## src/rtl/spi_regif_pkg.sv

```systemverilog
// rtl/spi_regif_pkg.sv - shared widths, command encodings and FSM states for the SPI register slave
package spi_regif_pkg;

    localparam int CMD_WIDTH  = 5;
    localparam int ADDR_WIDTH = 4;
    localparam int DATA_WIDTH = 11;
    localparam int FRAME_LEN  = CMD_WIDTH + DATA_WIDTH;

    // Leading frame bit: direction of the transfer
    localparam logic WRITE = 1'b0;
    localparam logic READ  = 1'b1;

    typedef enum logic [1:0] {
        ST_IDLE,
        ST_CMD,
        ST_DATA,
        ST_DONE
    } state_t;

endpackage

```

## src/rtl/spi_sync_edge.sv

```systemverilog
// rtl/spi_sync_edge.sv - two-flop synchronizer with rise/fall detect for one SPI pin
module spi_sync_edge #(
    parameter logic RST_VAL = 1'b0
) (
    input  logic clk,
    input  logic rst,
    input  logic din,
    output logic q,
    output logic rise,
    output logic fall
);

    logic meta;
    logic sync;
    logic sync_d;

    // Two-stage synchronizer plus one delayed copy for edge detection
    always_ff @(posedge clk or posedge rst) begin
        if (rst) begin
            meta   <= RST_VAL;
            sync   <= RST_VAL;
            sync_d <= RST_VAL;
        end else begin
            meta   <= din;
            sync   <= meta;
            sync_d <= sync;
        end
    end

    assign q    = sync;
    assign rise = sync & ~sync_d;
    assign fall = ~sync & sync_d;

endmodule

```

## src/rtl/spi_slave_regif.sv

```systemverilog
// rtl/spi_slave_regif.sv - SPI mode-0 slave giving read/write access to a small register file
module spi_slave_regif
    import spi_regif_pkg::*;
#(
    parameter int CMD_WIDTH  = spi_regif_pkg::CMD_WIDTH,
    parameter int ADDR_WIDTH = spi_regif_pkg::ADDR_WIDTH,
    parameter int DATA_WIDTH = spi_regif_pkg::DATA_WIDTH
) (
    input  logic                  sys_clk,
    input  logic                  sys_rst,
    input  logic                  spi_cs_n,
    input  logic                  spi_sclk,
    input  logic                  spi_mosi,
    output logic                  spi_miso,
    output logic                  spi_miso_oe,
    output logic                  reg_wr,
    output logic [ADDR_WIDTH-1:0] reg_waddr,
    output logic [DATA_WIDTH-1:0] reg_wdata,
    input  logic [ADDR_WIDTH-1:0] cfg_raddr,
    output logic [DATA_WIDTH-1:0] cfg_rdata,
    output logic                  frame_err
);

    localparam int FRAME_BITS = CMD_WIDTH + DATA_WIDTH;
    localparam int CNT_W      = $clog2(FRAME_BITS + 1);
    localparam int NREGS      = 1 << ADDR_WIDTH;

    localparam logic [CNT_W-1:0] CNT_CMD_LAST   = CNT_W'(CMD_WIDTH - 1);
    localparam logic [CNT_W-1:0] CNT_FRAME_LAST = CNT_W'(FRAME_BITS - 1);
    localparam logic [CNT_W-1:0] CNT_FULL       = CNT_W'(FRAME_BITS);

    logic cs_s, cs_rise, cs_fall_raw, cs_fall;
    logic sclk_s, sclk_rise, sclk_fall;
    logic mosi_s, mosi_rise, mosi_fall;
    logic unused_sync;

    state_t state;
    state_t state_nxt;

    logic [CNT_W-1:0]      bit_cnt;
    logic [FRAME_BITS-2:0] rx_shift;
    logic [DATA_WIDTH-1:0] tx_shift;
    logic [DATA_WIDTH-1:0] regs [NREGS];
    logic                  load_pend;
    logic                  is_read;
    logic                  miso_q;
    logic [1:0]            sync_vld;
    logic                  armed;

    logic in_frame;
    logic shift_en;
    logic cmd_done;
    logic frame_done;
    logic abort;
    logic commit_wr;

    spi_sync_edge #(.RST_VAL(1'b1)) u_sync_cs (
        .clk  (sys_clk),
        .rst  (sys_rst),
        .din  (spi_cs_n),
        .q    (cs_s),
        .rise (cs_rise),
        .fall (cs_fall_raw)
    );

    spi_sync_edge #(.RST_VAL(1'b0)) u_sync_sclk (
        .clk  (sys_clk),
        .rst  (sys_rst),
        .din  (spi_sclk),
        .q    (sclk_s),
        .rise (sclk_rise),
        .fall (sclk_fall)
    );

    spi_sync_edge #(.RST_VAL(1'b0)) u_sync_mosi (
        .clk  (sys_clk),
        .rst  (sys_rst),
        .din  (spi_mosi),
        .q    (mosi_s),
        .rise (mosi_rise),
        .fall (mosi_fall)
    );

    assign unused_sync = &{1'b0, sclk_s, mosi_rise, mosi_fall};

    // Arm only after a genuine high CS sample so a CS held low through reset cannot start a frame
    always_ff @(posedge sys_clk or posedge sys_rst) begin
        if (sys_rst) begin
            sync_vld <= '0;
            armed    <= 1'b0;
        end else begin
            sync_vld <= {sync_vld[0], 1'b1};
            if (sync_vld[1] && cs_s) begin
                armed <= 1'b1;
            end
        end
    end

    assign cs_fall     = cs_fall_raw & armed;
    assign spi_miso_oe = ~cs_s;

    // FSM state register
    always_ff @(posedge sys_clk or posedge sys_rst) begin
        if (sys_rst) begin
            state <= ST_IDLE;
        end else begin
            state <= state_nxt;
        end
    end

    // FSM next-state: CS rise always returns to idle
    always_comb begin
        state_nxt = state;
        case (state)
            ST_IDLE: if (cs_fall) state_nxt = ST_CMD;
            ST_CMD: begin
                if (cs_rise)       state_nxt = ST_IDLE;
                else if (cmd_done) state_nxt = ST_DATA;
            end
            ST_DATA: begin
                if (cs_rise)         state_nxt = ST_IDLE;
                else if (frame_done) state_nxt = ST_DONE;
            end
            ST_DONE: if (cs_rise) state_nxt = ST_IDLE;
            default: state_nxt = ST_IDLE;
        endcase
    end

    // FSM outputs: per-cycle strobes steering the datapath
    always_comb begin
        in_frame   = (state == ST_CMD) || (state == ST_DATA);
        shift_en   = in_frame && sclk_rise && !cs_rise;
        cmd_done   = (state == ST_CMD) && shift_en && (bit_cnt == CNT_CMD_LAST);
        frame_done = (state == ST_DATA) && shift_en && (bit_cnt == CNT_FRAME_LAST);
        abort      = in_frame && cs_rise && (bit_cnt != '0);
        commit_wr  = frame_done && (rx_shift[FRAME_BITS-2] == WRITE);
    end

    // Receive path: MOSI sampled on each SCLK rise, counter saturates at a full frame
    always_ff @(posedge sys_clk or posedge sys_rst) begin
        if (sys_rst) begin
            bit_cnt  <= '0;
            rx_shift <= '0;
        end else if (cs_fall) begin
            bit_cnt  <= '0;
            rx_shift <= '0;
        end else if (shift_en) begin
            rx_shift <= {rx_shift[FRAME_BITS-3:0], mosi_s};
            if (bit_cnt != CNT_FULL) begin
                bit_cnt <= bit_cnt + 1'b1;
            end
        end
    end

    // Transmit path: load read data after the command, shift out on SCLK falls during DATA only
    always_ff @(posedge sys_clk or posedge sys_rst) begin
        if (sys_rst) begin
            load_pend <= 1'b0;
            is_read   <= 1'b0;
            tx_shift  <= '0;
            miso_q    <= 1'b0;
        end else if (cs_fall) begin
            load_pend <= 1'b0;
            is_read   <= 1'b0;
            tx_shift  <= '0;
            miso_q    <= 1'b0;
        end else begin
            load_pend <= cmd_done;
            if (load_pend) begin
                is_read <= (rx_shift[CMD_WIDTH-1] == READ);
                if (rx_shift[CMD_WIDTH-1] == READ) begin
                    tx_shift <= regs[rx_shift[ADDR_WIDTH-1:0]];
                end
            end
            if ((state != ST_DATA) || !is_read) begin
                miso_q <= 1'b0;
            end else if (sclk_fall) begin
                miso_q   <= tx_shift[DATA_WIDTH-1];
                tx_shift <= {tx_shift[DATA_WIDTH-2:0], 1'b0};
            end
        end
    end

    assign spi_miso = miso_q;

    // Write commit strobe and short-frame error pulse
    always_ff @(posedge sys_clk or posedge sys_rst) begin
        if (sys_rst) begin
            reg_wr    <= 1'b0;
            reg_waddr <= '0;
            reg_wdata <= '0;
            frame_err <= 1'b0;
        end else begin
            reg_wr    <= commit_wr;
            frame_err <= abort;
            if (commit_wr) begin
                reg_waddr <= rx_shift[FRAME_BITS-3 -: ADDR_WIDTH];
                reg_wdata <= {rx_shift[DATA_WIDTH-2:0], mosi_s};
            end
        end
    end

    // Register file updates in the strobe cycle, so a same-cycle core read still sees the old value
    always_ff @(posedge sys_clk or posedge sys_rst) begin
        if (sys_rst) begin
            for (int i = 0; i < NREGS; i++) begin
                regs[i] <= '0;
            end
        end else if (reg_wr) begin
            regs[reg_waddr] <= reg_wdata;
        end
    end

    assign cfg_rdata = regs[cfg_raddr];

endmodule

```

## config.mk

```make
export PLATFORM = ihp-sg13g2
export DESIGN_NAME = spi_slave_regif
export DESIGN_NICKNAME = d
export VERILOG_FILES = /design/src/rtl/spi_regif_pkg.sv /design/src/rtl/spi_sync_edge.sv /design/src/rtl/spi_slave_regif.sv
export SDC_FILE = /design/constraint.sdc
export NUM_CORES = 1
export LEC_CHECK = 0
export BUFFER_PORTS_ARGS = -buffer_cell sg13g2_buf_2
export CORE_ASPECT_RATIO = 1.4
export CORE_UTILIZATION = 35
export CTS_BUF_LIST = sg13g2_buf_4
export DETAILED_ROUTE_END_ITERATION = 10
export PLACE_DENSITY = 0.6
export RECOVER_POWER = 50
export SKIP_CTS_REPAIR_TIMING = 1
export SLEW_MARGIN = 5
export SYNTH_ARGS = -nofsm -noshare
export SYNTH_HDL_FRONTEND = slang
export SYNTH_HIERARCHICAL = 1
export SYNTH_SLANG_ARGS = --single-unit
```

## constraint.sdc

```tcl
create_clock -name sys_clk -period 8.54 [get_ports sys_clk]
set_input_delay 0.854 -clock sys_clk [delete_from_list [all_inputs] [get_ports sys_clk]]
set_output_delay 0.854 -clock sys_clk [all_outputs]
set_load 0.01 [all_outputs]
```

==> metrics.txt, run 1 <==
chip height 333 µm; vias per inst 7.42; antenna cells 0; grt ovf 0; Synth Instances 861; Switching Share 14.9%; syn_nets 870; crit path launch type input pin; crit path DAT 2.65 ns; maximum root-to-sink buffer count 3; Logic pwr share 4.8%; Metal3 routed WL 18800 µm; HPWL after detailed placement 32100 µm; worst ir drop on vdd 0.000976 V; synthesized cell area 0.0222 mm²; max-cap viol count 0; Hold/Removal Path Class reg -> reg; relative slew slack 58.7%; setup clock skew after layout 0.0170 ns; Core Area 0.0626 mm²; H-tree levels 3; Hold Vio Cnt, Final 0; Max Freq 0.285 GHz; Synthesis Warnings 6; gpl congestion 0.470; DR iter-0 viols 415; WL per Instance 43.4 µm; Leak 2570 nW; fillers 3770; initial core utilization 35.4%; Pre-antenna DRT Iters 5; # port buffers 38; CTS tree done; standard-cell row count 78; Final Slew Violations 0; # DRC 0; Worst Path Required 7.69 ns; Area growth syn-to-layout 5.17%; Final period util 41.0%; placed cell count 941; Num Clock Sinks 240; All-Layer GR Usage 7.01%; max-fanout violation count 0; clk root buf buf_4; final instance count without filler cells 1010; net switching power 0.000314 W; Worst-Skew Late Latency 0.40 ns; register area 0.0118 mm²; status completed; WS Path Type in -> out; first-pass GRT wire length 64600 µm; number of global-route vias before repair 8048; share of cells above drive strength 1 8.81%; Multi-input gate area 0.00940 mm²; syn_area_per_cell 25.7 µm²; CP max FO 8; Ports 39; Final TNS setup 0 ns; initial antenna violation count 0; crit path time final 3.50 ns; Metal4 wire length 1000 µm; internal power 0.00179 W; final antenna-violating net count 0; Sequential Power Share 72.1%; endpoints failing setup 0; total routed wirelength 43800 µm; wl on Metal2 24100 µm; nets 998; Cell Pwr Density 90.4 mW/mm²; Crit. End Element output port; Tapcells 0; clock share of power 23.0%; Slew @ Worst Pin 1.04 ns; Via Count 7499; die width 248 µm; Num CTS Buffers 46; RSZ-0062 raised after global routing no; Die Area 0.0824 mm²; largest net degree at the start of global routing 9; clk slew on worst S/H paths 0.05 ns
-- placed cells by master, fill, tap and decap left out, drive strengths merged --
cell	instances
a21o	1
a21oi	26
a221oi	10
a22oi	1
and2	5
and3	2
and4	1
buf	214
dfrbpq	240
inv	31
mux2	236
mux4	87
nand2	41
nand2b	9
nand3	9
nand3b	1
nand4	4
nor2	41
nor2b	11
nor3	23
nor4	2
o21ai	8
or4	1
tiehi	1
xnor2	1
xor2	4
-- flip-flops by register name, summed over array words and instances (netlist names) --
signal and cells:
u_sync_sclk/meta 1, u_sync_mosi/q 1, sync_vld 2, u_sync_cs/meta 1
u_sync_sclk/q 1, tx_shift 11, reg_wdata 11, u_sync_mosi/meta 1
state 2, u_sync_cs/sync_d 1, bit_cnt 5, reg_waddr 4
u_sync_sclk/sync_d 1, armed 1, is_read 1, load_pend 1
spi_miso 1, regs 176, frame_err 1, reg_wr 1
rx_shift 15, u_sync_cs/q 1
-- final timing paths --
check / slack [ns] / from / endpoint / cells past startpoint
worst max-delay path: 5.04 / cfg_raddr[2] / cfg_rdata[9] / 8
worst min-delay path: 0.19 / u_sync_mosi/meta$_DFF_PP0_ / u_sync_mosi/q$_DFF_PP0_ / 0
worst max register to register: 6.42 / reg_waddr[0]$_DFFE_PP0P_ / regs[135]$_DFFE_PP0P_ / 4
worst min register to register: 0.19 / u_sync_mosi/meta$_DFF_PP0_ / u_sync_mosi/q$_DFF_PP0_ / 0
max in group asynchronous: 6.23 / sys_rst / regs[48]$_DFFE_PP0P_ / 8
min in group asynchronous: 0.73 / sys_rst / u_sync_mosi/q$_DFF_PP0_ / 2
-- metal layers --
layer   part of all wire, %  track usage [%]  up-vias
Metal1                    -                -     3750
Metal2                   55             18.1     3628
Metal3                   43             10.6      121
Metal4                  2.3            0.125        0
Metal5                    0                0        -
-- power groups by stage --
stage / clock network, W / logic (W) / registers, W
global placement: 0 / 0.000102 / 0.00154
finish: 0.000486 / 0.000101 / 0.00152
CTS: 0.000486 / 0.000102 / 0.00152
floorplan: 0 / 0.0000856 / 0.00156
detailed placement: 0 / 0.000102 / 0.00154
global route: 0.000532 / 0.000107 / 0.00152
-- final cells by class --
| cell class | instances | area share, % |
|---|---|---|
| sequential | 240 | 50.4 |
| inverter | 11 | 0.257 |
| tie | 1 | 0.0311 |
| clock inverter | 20 | 0.490 |
| clock buffer | 49 | 3.05 |
| multi-input combinational | 524 | 40.3 |
| timing repair buffer | 165 | 5.41 |
-- through the flow --
| step | total power [W] | util (%) | hold slack (ns) | cell area, µm² | setup slack (ns) |
|---|---|---|---|---|---|
| 2_1_floorplan | 0.00164 | - | 0.184 | 22200 | 3.55 |
| 3_3_place_gp | 0.00164 | 36.0 | 0.185 | 22500 | 5.06 |
| 3_5_place_dp | 0.00164 | 36.0 | 0.184 | 22500 | 5.02 |
| 4_1_cts | 0.00211 | 37.3 | 0.189 | 23300 | 5.03 |
| 5_1_grt | 0.00216 | 37.3 | 0.198 | 23300 | 4.95 |
| 6_report | 0.00211 | 37.3 | 0.189 | 23300 | 5.04 |
-- worst max-delay path: stages --
cell and delay (ns):
buf_2 0.10, buf_1 0.18, buf_1 0.28, buf_1 0.28
buf_1 0.30, mux4_1 0.30, mux4_1 0.24, buf_2 0.11
Power figures use the tool's default switching activity.
==> run 2: changes to the inputs <==
--- a/config.mk
+++ b/config.mk
@@ -10,7 +10,7 @@
 export CORE_UTILIZATION = 35
 export CTS_BUF_LIST = sg13g2_buf_4
 export DETAILED_ROUTE_END_ITERATION = 10
-export PLACE_DENSITY = 0.6
+export PLACE_DENSITY = 0.62
 export RECOVER_POWER = 50
 export SKIP_CTS_REPAIR_TIMING = 1
 export SLEW_MARGIN = 5
==> constraint.sdc (replaced) <==
create_clock -name sys_clk -period 2.9 [get_ports sys_clk]
set_input_delay 0.29 -clock sys_clk [delete_from_list [all_inputs] [get_ports sys_clk]]
set_output_delay 0.29 -clock sys_clk [all_outputs]
set_load 0.01 [all_outputs]
==> metrics.txt, run 2 (synthesized netlist as in run 1, its figures left out) <==
status completed; max-cap viol count 0 (unchanged); Ports 39 (unchanged); final instance count without filler cells 1026 (+1.6%); net switching power 0.000967 W (+210%); crit path DAT 1.61 ns (-1.04 ns); Sequential Power Share 71.5% (-0.6 points); maximum root-to-sink buffer count 3 (unchanged); die width 248 µm (unchanged); Final period util 65.5%; gpl congestion 0.479 (+1.9%); clk slew on worst S/H paths 0.04 ns (about the same); crit path launch type input pin; Worst Path Required 2.61 ns (-5.08 ns); Die Area 0.0824 mm² (unchanged); worst reg2reg setup slack 1.04 ns (-5.38 ns); relative slew slack 62.0% (+3.3 points); CP top delay family buffers and inverters; Pre-antenna DRT Iters 4 (-1); RSZ-0062 raised after global routing no; Via Count 7517 (+0.24%); Hold Vio Cnt, Final 0 (unchanged); nets 1008 (+1.0%); grt ovf 0 (unchanged); r2r startpoint reg_waddr[3]$_DFFE_PP0P_; Worst path slowest cell buf_1; CP max FO 8 (unchanged); clock share of power 23.7% (+0.7 points); crit path time final 1.90 ns; GRT Metal2 Usage 18.4% (+0.31 points); Leak 2560 nW (-0.29%); Slew @ Worst Pin 0.953 ns (-0.0829 ns); HPWL after detailed placement 32400 µm (+0.76%); Cell Pwr Density 267 mW/mm² (+190%); Switching Share 15.4% (+0.56 points); Logic pwr share 4.8% (about the same); WL per Instance 43.0 µm (-0.95%); max-fanout violation count 0 (unchanged); slowest stage delay, CP 0.31 ns (about the same); Num CTS Buffers 48 (+4.3%); Largest regs regs x176, rx_shift x15; Reg2Reg Depth 5 (+1); total routed wirelength 44100 µm (+0.62%); Final Slew Violations 0 (unchanged); most frequent cells in the layout 240 x dfrbpq_1, 236 x mux2_1, 123 x buf_1; antenna cells 0 (unchanged); H-tree levels 3 (unchanged); initial core utilization 35.4% (unchanged); placed cell count 946 (+0.53%); internal power 0.00529 W (+200%); vias per inst 7.33 (-1.3%); setup clock skew after layout 0.0164 ns (-0.000605 ns); Crit. End Element output port; endpoints failing setup 0 (unchanged); share of cells above drive strength 1 10.4% (+1.6 points); WS Path Type in -> out; Tot Pwr 0.00626 W (+200%); crit-path cells buf_2 -> buf_4 -> buf_1 -> mux4_1 -> mux4_1 -> buf_2; first-pass GRT wire length 65300 µm (+1.1%); Critical path buffers and inverters 4 (-2); most common cell after layout, fill and taps aside dfrbpq_1; Core Area 0.0626 mm² (unchanged); Tapcells 0 (unchanged); clk root buf buf_4; worst ir drop on vdd 0.00321 V (+230%); largest net degree at the start of global routing 9 (unchanged); Max Freq 0.526 GHz; number of global-route vias before repair 8144 (+1.2%); initial antenna violation count 0 (unchanged); Hold/Removal Path Class in -> async; chip height 333 µm (unchanged); standard-cell row count 78 (unchanged); Metal3 Resource Use GR 10.7% (+0.13 points); Num Clock Sinks 240 (unchanged); Most flops, register regs; final antenna-violating net count 0 (unchanged); All-Layer GR Usage 7.10% (+0.082 points); Worst-Skew Late Latency 0.42 ns (+0.02 ns); max FFs per register 176 (unchanged); # port buffers 38 (unchanged); Final TNS setup 0 ns (unchanged); Reg-to-Reg End regs[56]$_DFFE_PP0P_; Area growth syn-to-layout 6.03%; # DRC 0 (unchanged); CTS tree done; GRT busiest layer Metal2; DR iter-0 viols 403 (-2.9%); Global Route Metal4 Usage 0.0261% (-0.099 points)
==> run 2: cell count changes in the layout (fill, tap and decap cells not counted), moves of 3 or more <==
cell / before / now
dlygate4sd3_1: 0 / 3
buf_1: 130 / 123
inv_1: 28 / 33
inv_4: 0 / 3
buf_2: 35 / 46
==> run 2: worst max path at each step <==
stage / slack (ns) / startpoint / end / cells past startpoint
finish: 1.00 / cfg_raddr[0] / cfg_rdata[9] / 6
global route: 0.93 / reg_waddr[3]$_DFFE_PP0P_ / regs[56]$_DFFE_PP0P_ / 5
CTS: 0.98 / cfg_raddr[0] / cfg_rdata[9] / 6
detailed placement: 0.98 / cfg_raddr[0] / cfg_rdata[9] / 6
global placement: 1.01 / cfg_raddr[0] / cfg_rdata[9] / 6
floorplan: 0.41 / sys_rst / armed$_DFFE_PP0P_ / 1
==> run 2: power by group through the flow <==
stage	clock network (W)	logic [W]	registers [W]
finish	0.00148	0.000302	0.00448
global route	0.00163	0.000320	0.00448
CTS	0.00149	0.000302	0.00448
detailed placement	0	0.000302	0.00455
global placement	0	0.000300	0.00454
floorplan	0	0.000252	0.00455
==> run 2: metal layers <==
metal / routed length (µm) / vias up
Metal1: - / 3776
Metal2: 24600 / 3660
Metal3: 18800 / 81
Metal4: 693 / 0
Metal5: 0 / -
==> run 2: cell type report <==
cell class                 instances  area [µm²]
multi-input combinational        524        9420
sequential                       240       11800
clock buffer                      49         711
fill                            3764       39100
inverter                          11        59.9
tie                                1        7.26
clock inverter                    28         174
timing repair buffer             173        1370
==> run 2: stage by stage <==
step / cell area [µm²] / setup WS (ns) / utilization (%) / hold slack [ns]
after floorplan: 22200 / 0.414 / - / 0.184
after global placement: 22600 / 1.01 / 36.1 / 0.185
after detailed placement: 22600 / 0.980 / 36.1 / 0.184
after CTS: 23500 / 0.980 / 37.5 / -0.0645
after global routing: 23500 / 0.929 / 37.6 / 0.0921
final: 23500 / 1.00 / 37.6 / 0.138
==> run 3: changes to the inputs <==
==> constraint.sdc (replaced) <==
create_clock -name sys_clk -period 1.6 [get_ports sys_clk]
set_input_delay 0.16 -clock sys_clk [delete_from_list [all_inputs] [get_ports sys_clk]]
set_output_delay 0.16 -clock sys_clk [all_outputs]
set_load 0.01 [all_outputs]
==> metrics.txt, run 3 (synthesized netlist as in run 1, its figures left out) <==
Cell Pwr Density 474 mW/mm² (+78%); net switching power 0.00174 W (+80%); Leak 2540 nW (-0.79%); Worst-Skew Late Latency 0.40 ns (-0.02 ns); crit path launch type register; clk slew on worst S/H paths 0.05 ns (about the same); chip height 333 µm (unchanged); Final Core Density 38.3% (+0.70 points); max-fanout violation count 0 (unchanged); Reg2Reg Depth 7 (+2); Multi-input gate area 0.00942 mm² (about the same); Pre-antenna DRT Iters 5 (+1); initial core utilization 35.4% (unchanged); maximum root-to-sink buffer count 3 (unchanged); share of cells above drive strength 1 13.2% (+2.7 points); worst setup path start rx_shift[3]$_DFFE_PP0P_; Tapcells 0 (unchanged); Final period util 89.6%; Crit. End Element register; largest net degree at the start of global routing 9 (unchanged); crit path DAT 1.70 ns (+0.09 ns); register area 0.0118 mm² (unchanged); status completed; number of global-route vias before repair 8330 (+2.3%); Hold Vio Cnt, Final 0 (unchanged); Tot Pwr 0.0113 W (+81%); internal power 0.00960 W (+81%); Post-DP Area 0.0231 mm² (+2.2%); most common cell after layout, fill and taps aside dfrbpq_1; clock share of power 23.4% (-0.3 points); Num Clock Sinks 240 (unchanged); Final Slew Violations 0 (unchanged); Num CTS Buffers 48 (unchanged); RSZ-0062 raised after global routing no; antenna cells 0 (unchanged); Reg-to-Reg End tx_shift[3]$_DFF_PP0_; Most flops, register regs; Final TNS setup 0 ns (unchanged); max FFs per register 176 (unchanged); Die Area 0.0824 mm² (unchanged); nets 1053 (+4.5%); Setup crit end tx_shift[3]$_DFF_PP0_; worst ir drop on vdd 0.00363 V (+13%); Max Freq 0.697 GHz; H-tree levels 3 (unchanged); Logic pwr share 5.1% (+0.3 points); first-pass GRT wire length 67100 µm (+2.7%); # DRC 0 (unchanged); Hold Slack 0.198 ns (+0.0601 ns); final antenna-violating net count 0 (unchanged); max-cap viol count 0 (unchanged); grt ovf 0 (unchanged); relative slew slack 82.0% (+20 points); fillers 3722 (-1.1%); crit path time final 1.43 ns; gpl congestion 0.488 (+2.0%); HPWL after detailed placement 33600 µm (+3.7%); WS Path Type reg -> reg; CTS tree done; DR iter-0 viols 452 (+12%); Core Area 0.0626 mm² (unchanged); Hold/Removal Path Class reg -> reg; # port buffers 38 (unchanged); Switching Share 15.3% (-0.094 points); r2r startpoint rx_shift[3]$_DFFE_PP0P_; worst reg2reg setup slack 0.17 ns (-0.87 ns); vias per inst 7.35 (+0.32%); setup clock skew after layout 0.0152 ns (-0.00119 ns); Worst Path Required 1.87 ns (-0.74 ns); Via Count 7820 (+4.0%); clk root buf buf_4; WL per Instance 42.7 µm (-0.72%); CP max FO 8 (unchanged); Slew @ Worst Pin 0.450 ns (-0.502 ns); Sequential Power Share 71.5% (about the same); initial antenna violation count 0 (unchanged); Area growth syn-to-layout 8.02%; die width 248 µm (unchanged); most frequent cells in the layout 240 x dfrbpq_1, 236 x mux2_1, 138 x buf_1; All-Layer GR Usage 7.28% (+0.18 points); total routed wirelength 45400 µm (+3.0%); endpoints failing setup 0 (unchanged); Ports 39 (unchanged); standard-cell row count 78 (unchanged); final instance area 0.0239 mm² (+1.9%); Largest regs regs x176, rx_shift x15
run 3: cell types whose count changed in the layout (fill, tap and decap cells not counted), sizes merged:
cell	change
inv	-7
buf	+44
dlygate4sd3	+1
run 3: power by group through the flow:
stage	clock (W)	sequential (W)	combinational (W)
after detailed placement	0	0.00823	0.000579
after CTS	0.00266	0.00812	0.000580
after floorplan	0	0.00823	0.000457
after global routing	0.00291	0.00811	0.000609
final	0.00265	0.00812	0.000577
after global placement	0	0.00823	0.000575
run 3: worst max-delay path: stages (launching register included):
cell and delay, ns:
dfrbpq_1 0.29, buf_2 0.20, buf_1 0.14, mux2_1 0.12
nor3_1 0.04, nor3_1 0.23, a221oi_1 0.16, nor3_1 0.12
run 3: cell type report:
type                       count  area share (%)
clock inverter                21           0.561
tie                            1          0.0303
multi-input combinational    524            39.3
timing repair buffer         218            7.73
inverter                      11           0.250
clock buffer                  49            2.97
sequential                   240            49.1
run 3: through the flow:
stage / setup WS [ns] / cells
finish: 0.166 / 1064
global route: 0.0796 / 1064
detailed placement: 0.199 / 990
CTS: 0.176 / 1060
floorplan: 0.212 / 861
global placement: 0.217 / 990
run 3: worst min path at each step:
stage	slack, ns	from	end	cells after the start
finish	0.20	u_sync_sclk/meta$_DFF_PP0_	u_sync_sclk/q$_DFF_PP0_	0
global placement	0.18	u_sync_cs/meta$_DFF_PP1_	u_sync_cs/q$_DFF_PP1_	0
global route	0.17	spi_sclk	u_sync_sclk/meta$_DFF_PP0_	2
CTS	-0.18	spi_sclk	u_sync_sclk/meta$_DFF_PP0_	1
floorplan	0.18	sync_vld[0]$_DFF_PP0_	sync_vld[1]$_DFF_PP0_	0
detailed placement	0.18	u_sync_sclk/meta$_DFF_PP0_	u_sync_sclk/q$_DFF_PP0_	0
run 3: layer usage:
layer / GRT usage, % / wire [µm]
Metal4: 0.287 / 1340
Metal3: 10.9 / 19200
Metal5: 0 / 7
Metal2: 18.7 / 24800
